### config.mk
export PLATFORM = ihp-sg13g2
export DESIGN_NAME = video_timing_scanout
export DESIGN_NICKNAME = d
export VERILOG_FILES = /design/src/rtl/video_timing_scanout.sv
export SDC_FILE = /design/constraint.sdc
export NUM_CORES = 1
export LEC_CHECK = 0
export ABC_CLOCK_PERIOD_IN_PS = 1800
export BUFFER_PORTS_ARGS = -buffer_cell sg13g2_buf_2
export CELL_PAD_IN_SITES_DETAIL_PLACEMENT = 1
export CELL_PAD_IN_SITES_GLOBAL_PLACEMENT = 2
export CORE_ASPECT_RATIO = 2
export CORE_MARGIN = 22
export CORE_UTILIZATION = 31
export DETAILED_ROUTE_END_ITERATION = 8
export PLACE_DENSITY = 0.67
export REMOVE_ABC_BUFFERS = 1
export SYNTH_ARGS = -nofsm -noshare
export SYNTH_HDL_FRONTEND = slang
export SYNTH_SLANG_ARGS = --single-unit
### constraint.sdc
create_clock -name clk_pixel -period 1.8 [get_ports clk_pixel]
set_input_delay 0.36 -clock clk_pixel [delete_from_list [all_inputs] [get_ports clk_pixel]]
set_output_delay 0.36 -clock clk_pixel [all_outputs]
set_load 0.01 [all_outputs]
### src/rtl/video_timing_scanout.sv
// Raster timing generator and scanout stage feeding the RGB565->YCbCr converter.
// Latency: every output is registered one cycle after the counter state it reflects.
// Backpressure: none. pixel_ready follows the active region and never waits for data;
//   a missing pixel is replaced by UNDERFLOW_COLOR, counted, and the raster keeps running.
//
// Ports:
//   clk_pixel        pixel clock (only clock)
//   rst              asynchronous active-high reset
//   pixel_data       RGB565 word from the framebuffer read FIFO
//   pixel_valid      pixel_data holds a word
//   pixel_ready      word is taken this cycle when pixel_valid=1 (combinational)
//   underflow_clear  synchronous clear of underflow_flag/underflow_count
//   rgb565_out       pixel to the converter (0 in blanking)
//   data_enable_out  active video
//   hsync_out        horizontal sync, asserted level HSYNC_POL
//   vsync_out        vertical sync, asserted level VSYNC_POL
//   vblank_start     one-cycle pulse at the first blanking pixel after the last active line
//   underflow_flag   sticky underflow indicator
//   underflow_count  saturating count of underflowed pixels
module video_timing_scanout #(
  parameter int          H_ACTIVE        = 1280,
  parameter int          H_FP            = 110,
  parameter int          H_SYNC          = 40,
  parameter int          H_BP            = 220,
  parameter int          V_ACTIVE        = 720,
  parameter int          V_FP            = 5,
  parameter int          V_SYNC          = 5,
  parameter int          V_BP            = 20,
  parameter bit          HSYNC_POL       = 1'b1,
  parameter bit          VSYNC_POL       = 1'b1,
  parameter logic [15:0] UNDERFLOW_COLOR = 16'hF81F
) (
  input  logic        clk_pixel,
  input  logic        rst,
  input  logic [15:0] pixel_data,
  input  logic        pixel_valid,
  output logic        pixel_ready,
  input  logic        underflow_clear,
  output logic [15:0] rgb565_out,
  output logic        data_enable_out,
  output logic        hsync_out,
  output logic        vsync_out,
  output logic        vblank_start,
  output logic        underflow_flag,
  output logic [15:0] underflow_count
);

  localparam int H_TOTAL = H_ACTIVE + H_FP + H_SYNC + H_BP;
  localparam int V_TOTAL = V_ACTIVE + V_FP + V_SYNC + V_BP;
  localparam int HW      = $clog2(H_TOTAL);
  localparam int VW      = $clog2(V_TOTAL);

  localparam int H_SYNC_START = H_ACTIVE + H_FP;
  localparam int H_SYNC_END   = H_ACTIVE + H_FP + H_SYNC;
  localparam int V_SYNC_START = V_ACTIVE + V_FP;
  localparam int V_SYNC_END   = V_ACTIVE + V_FP + V_SYNC;

  logic [HW-1:0] h_cnt;
  logic [VW-1:0] v_cnt;

  // Counters widened to 32 bits so region compares against int parameters
  // are width-clean even when a boundary equals the total.
  logic [31:0] h_pos;
  logic [31:0] v_pos;

  logic h_last;
  logic v_last;
  logic active;
  logic in_hsync;
  logic in_vsync;
  logic at_vblank;
  logic underflow;

  assign h_pos = 32'(h_cnt);
  assign v_pos = 32'(v_cnt);

  always_comb begin
    h_last    = (h_pos == H_TOTAL - 1);
    v_last    = (v_pos == V_TOTAL - 1);
    active    = (h_pos < H_ACTIVE) && (v_pos < V_ACTIVE);
    in_hsync  = (h_pos >= H_SYNC_START) && (h_pos < H_SYNC_END);
    // Vertical region depends on v_cnt only, so vsync edges fall on h_cnt=0.
    in_vsync  = (v_pos >= V_SYNC_START) && (v_pos < V_SYNC_END);
    at_vblank = (h_pos == 0) && (v_pos == V_ACTIVE);
    underflow = active && !pixel_valid;
  end

  // Held low while in reset so the FIFO cannot pop a word the raster will
  // never show; otherwise it tracks the active region only.
  assign pixel_ready = active && !rst;

  // Raster counters: h wraps every line, v advances on the h wrap.
  always_ff @(posedge clk_pixel or posedge rst) begin
    if (rst) begin
      h_cnt <= '0;
      v_cnt <= '0;
    end else if (h_last) begin
      h_cnt <= '0;
      if (v_last) begin
        v_cnt <= '0;
      end else begin
        v_cnt <= v_cnt + 1'b1;
      end
    end else begin
      h_cnt <= h_cnt + 1'b1;
    end
  end

  // Registered video outputs, one cycle behind the counters.
  always_ff @(posedge clk_pixel or posedge rst) begin
    if (rst) begin
      rgb565_out      <= 16'h0000;
      data_enable_out <= 1'b0;
      hsync_out       <= ~HSYNC_POL;
      vsync_out       <= ~VSYNC_POL;
      vblank_start    <= 1'b0;
    end else begin
      data_enable_out <= active;
      hsync_out       <= in_hsync ? HSYNC_POL : ~HSYNC_POL;
      vsync_out       <= in_vsync ? VSYNC_POL : ~VSYNC_POL;
      vblank_start    <= at_vblank;
      if (active) begin
        rgb565_out <= pixel_valid ? pixel_data : UNDERFLOW_COLOR;
      end else begin
        rgb565_out <= 16'h0000;
      end
    end
  end

  // Underflow bookkeeping; a clear wins over an underflow in the same cycle.
  always_ff @(posedge clk_pixel or posedge rst) begin
    if (rst) begin
      underflow_flag  <= 1'b0;
      underflow_count <= 16'h0000;
    end else if (underflow_clear) begin
      underflow_flag  <= 1'b0;
      underflow_count <= 16'h0000;
    end else if (underflow) begin
      underflow_flag <= 1'b1;
      if (underflow_count != 16'hFFFF) begin
        underflow_count <= underflow_count + 16'd1;
      end
    end
  end

endmodule

Word-level counts from Yosys, hierarchy flattened
Index checks and enable logic that the tools add are counted.
{"block": "word_totals", "register_bits": 58, "in_bits": 20, "out_inout_bits": 38, "word_cells": 45}
{"block": "classes", "n_addsub": 3, "magnitude_cmp": 6, "eq_ne": 4, "muxes": 11, "n_reduce_logical": 12}
{"cell": "2-to-1 mux 16 bit", "n": 5}
{"cell": "zero test 32 bit", "n": 1}
{"cell": "less-than comparator 11 bit (second input constant)", "n": 2}
{"cell": "equality test 10 bit (second input constant)", "n": 2}
{"cell": "less-than comparator 10 bit (second input constant)", "n": 2}
{"cell": "adder 16 x 1 -> 16 bit (second input constant)", "n": 1}
{"cell": "!= test 16 bit (second input constant)", "n": 1}
{"cell": "adder 11 x 1 -> 11 bit (second input constant)", "n": 1}
{"cell": "equality test 11 bit (second input constant)", "n": 1}
{"cell": "greater-or-equal comparator 11 bit (second input constant)", "n": 1}
{"cell": "2-to-1 mux 11 bit", "n": 1}
{"cell": "adder 10 x 1 -> 10 bit (second input constant)", "n": 1}
{"cell": "greater-or-equal comparator 10 bit (second input constant)", "n": 1}
{"cell": "2-to-1 mux 10 bit", "n": 1}
{"cell": "logical AND 1 bit", "n": 6}
{"cell": "2-to-1 mux 1 bit", "n": 4}
{"cell": "nonzero test 2 bit", "n": 2}
{"cell": "zero test 1 bit", "n": 2}
{"cell": "AND reduction 2 bit", "n": 1}

Logic depth before layout (Yosys ltp)
{"block": "depth", "ltp_word": 5, "depth_mapped": 6, "mapped_depth_nobuf": 6}

Least setup slack after synthesis
No wires, ideal clock.
{"block": "synth_timing", "kind": "register to register", "from": "register underflow_count[1]", "to": "register underflow_count[10]", "setup_ns": 0.126, "arrival_ns": 1.092, "required_time_ns": 1.674, "slack_ns": 0.582, "path_stages_with_launch": 7, "n_path_buf": 1, "synth_period_minus_slack_ns": 1.218, "path_cell_list": "dfrbpq_1 > nand4_1 > nor4_2 > nand3_1 > buf_4 > or3_1 > a21oi_1"}
{"block": "synth_between", "elab_chain_len": 4, "elab_cells_between_ends": 7, "classes_between": "add/sub: 1; eq/ne: 1; mux: 3; reduce/logical: 2"}
{"item": "start, declared", "line": "45", "text": "output logic [15:0] underflow_count"}
{"item": "start signal, assigned", "line": "141", "text": "underflow_count <= underflow_count + 16'd1;"}
{"item": "adder 16 x 1 -> 16 bit", "line": "141"}
{"item": "2-to-1 mux 16 bit", "line": "140", "text": "if (underflow_count != 16'hFFFF) begin"}
{"item": "2-to-1 mux 16 bit", "line": "138", "text": "end else if (underflow) begin"}
{"item": "2-to-1 mux 16 bit", "line": "135", "text": "end else if (underflow_clear) begin"}
Parallel ways exist; a longest one is shown, timed or not. The select of a mux whose other input is x is not followed.
A chain may end at the register's enable or synchronous reset.

Final worst setup path
{"block": "layout_timing", "from": "register h_cnt[8]", "to": "output port pixel_ready"}
{"block": "layout_between", "elab_chain_len": 3}
{"item": "start, declared", "line": "58", "text": "logic [HW-1:0] h_cnt;"}
{"item": "start signal, assigned", "line": "105", "text": "h_cnt <= h_cnt + 1'b1;"}
{"item": "less-than comparator 11 bit", "line": "80", "text": "active = (h_pos < H_ACTIVE) && (v_pos < V_ACTIVE);"}
{"item": "logical AND 1 bit", "line": "80"}
{"item": "logical AND 1 bit", "line": "90", "text": "assign pixel_ready = active && !rst;"}
{"item": "end, declared", "line": "37", "text": "output logic pixel_ready,"}
Every way passes these cells.

==> results.sh <==
export IMPL_status="finished with violations"
export IMPL_violations="max-fanout violations"
export IMPL_ctsHtreeMaxLevel=4
export IMPL_nWellTaps=0
export IMPL_avgRoutedWirePerCell_microns=28.5
export IMPL_fillCellCount=1055
export IMPL_p_leak_nw=578
export IMPL_grt_pass1_vias=2263
export IMPL_period_share_pct=86.6
export IMPL_setup_tns_ns=0
export IMPL_slew_headroom_pct=86.6
export IMPL_final_max_slew_violation_count=0
export IMPL_drv_cap=0
export IMPL_synth_flop_cell="dfrbpq_1"
export IMPL_cp_data_required_time_ns=1.44
export IMPL_cellPowerDensity_nw_per_um2=578
export IMPL_hold_class="in -> reg"
export IMPL_synth_area_sq_um=4930
export IMPL_port_buffers=57
export IMPL_insertion_delay_ns=0.30
export IMPL_cts_made_buffers=17
export IMPL_yosys_cell_count_top_type="dfrbpq_1"
export IMPL_worstPathArrival_ns=1.20
export IMPL_area_growth_pct=28.7
export IMPL_drc=0
export IMPL_cp_num_buf_inv=1
export IMPL_fmax_ghz=0.641
export IMPL_path_max_fanout=7
export IMPL_cts_root_buffer="buf_8"
export IMPL_hold_slack_ns=0.216
export IMPL_ys_ff_latch=58
export IMPL_worstSetupEndpointType="output pin"
export IMPL_synthCells=272
export IMPL_netlist_top_cells_area="dfrbpq_1 (58%), xnor2_1 (4.7%), nor2_1 (4.4%)"
export IMPL_start_kind="flip-flop"
export IMPL_crit_chain="o21ai_1, and2_1, nand2_1, nor2_1, buf_2"
export IMPL_die_w_microns=133
export IMPL_ios=58
export IMPL_final_setup_skew_ns=0.00944
export IMPL_postCtsSetupRepairBufs=0
export IMPL_wl_metal3_microns=3520
export IMPL_synth_area_leader_cell="dfrbpq_1"
export IMPL_total_power_mw=3.67
export IMPL_hpwl_microns=8310
export IMPL_drt_total_wl_microns=10500
export IMPL_dr_pass1_iters=4
export IMPL_dieArea_sq_um=29600
export IMPL_crit_family="simple AND/OR/NAND/NOR gates"
export IMPL_drt_metal2_wl_microns=6900
export IMPL_layout_nets=385
export IMPL_synth_seq_area_share_pct=57.7
export IMPL_start_util_pct=31.9
export IMPL_ir_worst_vdd_v=0.00407
export IMPL_core_sq_um=15400
export IMPL_drt_initial_drc_count=86
export IMPL_rows=46
export IMPL_drive_above_1_share_pct=21.4
export IMPL_drv_fanout=1
export IMPL_clock_sinks=58
export IMPL_hold_viol_final=0
export IMPL_rsz0062_at_grt="false"
export IMPL_synthTopCellsByCount="dfrbpq_1 (58), nor2_1 (30), inv_1 (24)"
export IMPL_synth_cell_types=28
export IMPL_synth_avg_cell_area_sq_um=18.1
export IMPL_period_needed_ns=1.56
export IMPL_grt_pass1_wl_microns=16200
export IMPL_ctsResizeCount=0
export IMPL_worstSetupPathType="reg -> out"
export IMPL_antenna_found_initial=0
export IMPL_gp_congestion=0.486
export IMPL_synth_warnings=1
export IMPL_yosys_area_top_type_share_pct=57.7
export IMPL_clk_path_buf_depth=2
export IMPL_track_usage_pct=5.20
export IMPL_antenna_left=0
export IMPL_cts_tree="built"
export IMPL_cpMaxStageDelayCell="dfrbpq_1"
export IMPL_setup_viol=0
export IMPL_path_clk_slew_ns=0.03
export IMPL_grt_ovfl_total=0
export IMPL_holdBufCountCts=0
export IMPL_wl_metal4_microns=93
export IMPL_die_h_microns=222
export IMPL_viasPerCell=5.84
export IMPL_worstMarginPinSlew_ns=0.336
export IMPL_diodes=0
export IMPL_max_stage_delay_ns=0.23
export IMPL_num_vias=2156
export IMPL_grt_start_max_net_pins=17
-- placed cells by master, fill, tap and decap left out --
master,synthesis,routed
nor2b_1,7,7
nand4_1,12,12
a22oi_1,2,2
o21ai_1,8,8
buf_8,1,2
a21oi_1,17,17
xor2_1,8,8
nor4_2,3,3
and2_1,8,8
a21o_1,2,2
nor2_2,1,1
nor2_1,30,30
or4_1,2,2
nand2_1,20,20
nand3b_1,1,1
buf_16,0,16
or3_1,7,7
xnor2_1,16,16
or2_1,1,1
nor3_1,11,11
inv_1,24,30
mux2_1,4,4
nor4_1,11,11
nand2b_1,1,1
buf_2,0,57
dfrbpq_1,58,58
and4_1,2,2
buf_1,4,22
nand3_1,10,10
-- per-stage QoR --
stage	cells	util (%)	instance area, sq um	setup WS (ns)
finish	369	41.1	6340	0.240
CTS	369	41.1	6340	0.207
floorplan	266	-	4860	0.215
global placement	346	36.0	5560	0.370
global route	369	41.1	6340	0.124
detailed placement	346	36.0	5560	0.343
-- path summary, 6_finish.rpt --
kind	to	cells after the start	slack [ns]	from
max	pixel_ready	5	0.24	h_cnt[8]
min reg2reg	underflow_count[15]	2	0.30	underflow_count[15]
max in group asynchronous	h_cnt[3]	4	0.96	rst
min in group asynchronous	rgb565_out[15]	2	0.44	rst
min	rgb565_out[8]	2	0.22	pixel_data[8]
max reg2reg	underflow_count[8]	6	0.42	underflow_count[0]
-- power by group --
| part | total, mW | switching [mW] | internal, mW |
|---|---|---|---|
| combinational | 0.0928 | 0.0517 | 0.0410 |
| clock | 1.83 | 0.491 | 1.34 |
| sequential | 1.75 | 0.00712 | 1.74 |
| total | 3.67 | 0.550 | 3.12 |
-- sequential cells by signal, summed over array words and instances, names as in the netlist --
signal           cells
data_enable_out      1
h_cnt               11
hsync_out            1
rgb565_out          16
underflow_count     16
underflow_flag       1
v_cnt               10
vblank_start         1
vsync_out            1
-- cells by family (layout without fill, tap and decap cells) --
| logic type | after synthesis | count (layout) | share of synthesized area, % |
|---|---|---|---|
| AND/OR/NAND/NOR | 127 | 127 | 24.2 |
| flip-flops | 58 | 58 | 57.7 |
| buffers and inverters | 30 | 127 | 4.01 |
| AO/OA/AOI/OAI | 29 | 29 | 5.56 |
| XOR/XNOR | 24 | 24 | 7.07 |
| multiplexers | 4 | 4 | 1.47 |
-- final cells by class --
class | instances | area (sq um) | area share (%)
multi-input combinational | 184 | 1890 | 29.8
clock inverter | 6 | 32.7 | 0.515
clock buffer | 17 | 749 | 11.8
inverter | 24 | 131 | 2.06
sequential | 58 | 2840 | 44.8
timing repair buffer | 80 | 700 | 11.0
-- worst reg2reg max path, stage delays in order, from the launching register on --
cell and delay, ns:
dfrbpq_1 0.25, nand4_1 0.21, nor4_2 0.18, nand3_1 0.20, buf_1 0.19, or3_1 0.17, a21oi_1 0.07
-- metal layers --
layer	up-vias	part of all wire [%]	global-route usage [%]
Metal1	1177	-	-
Metal2	965	66	16.0
Metal3	14	33	6.09
Metal4	0	0.88	0
Metal5	-	0	0
(Power assumes the default switching activity.)
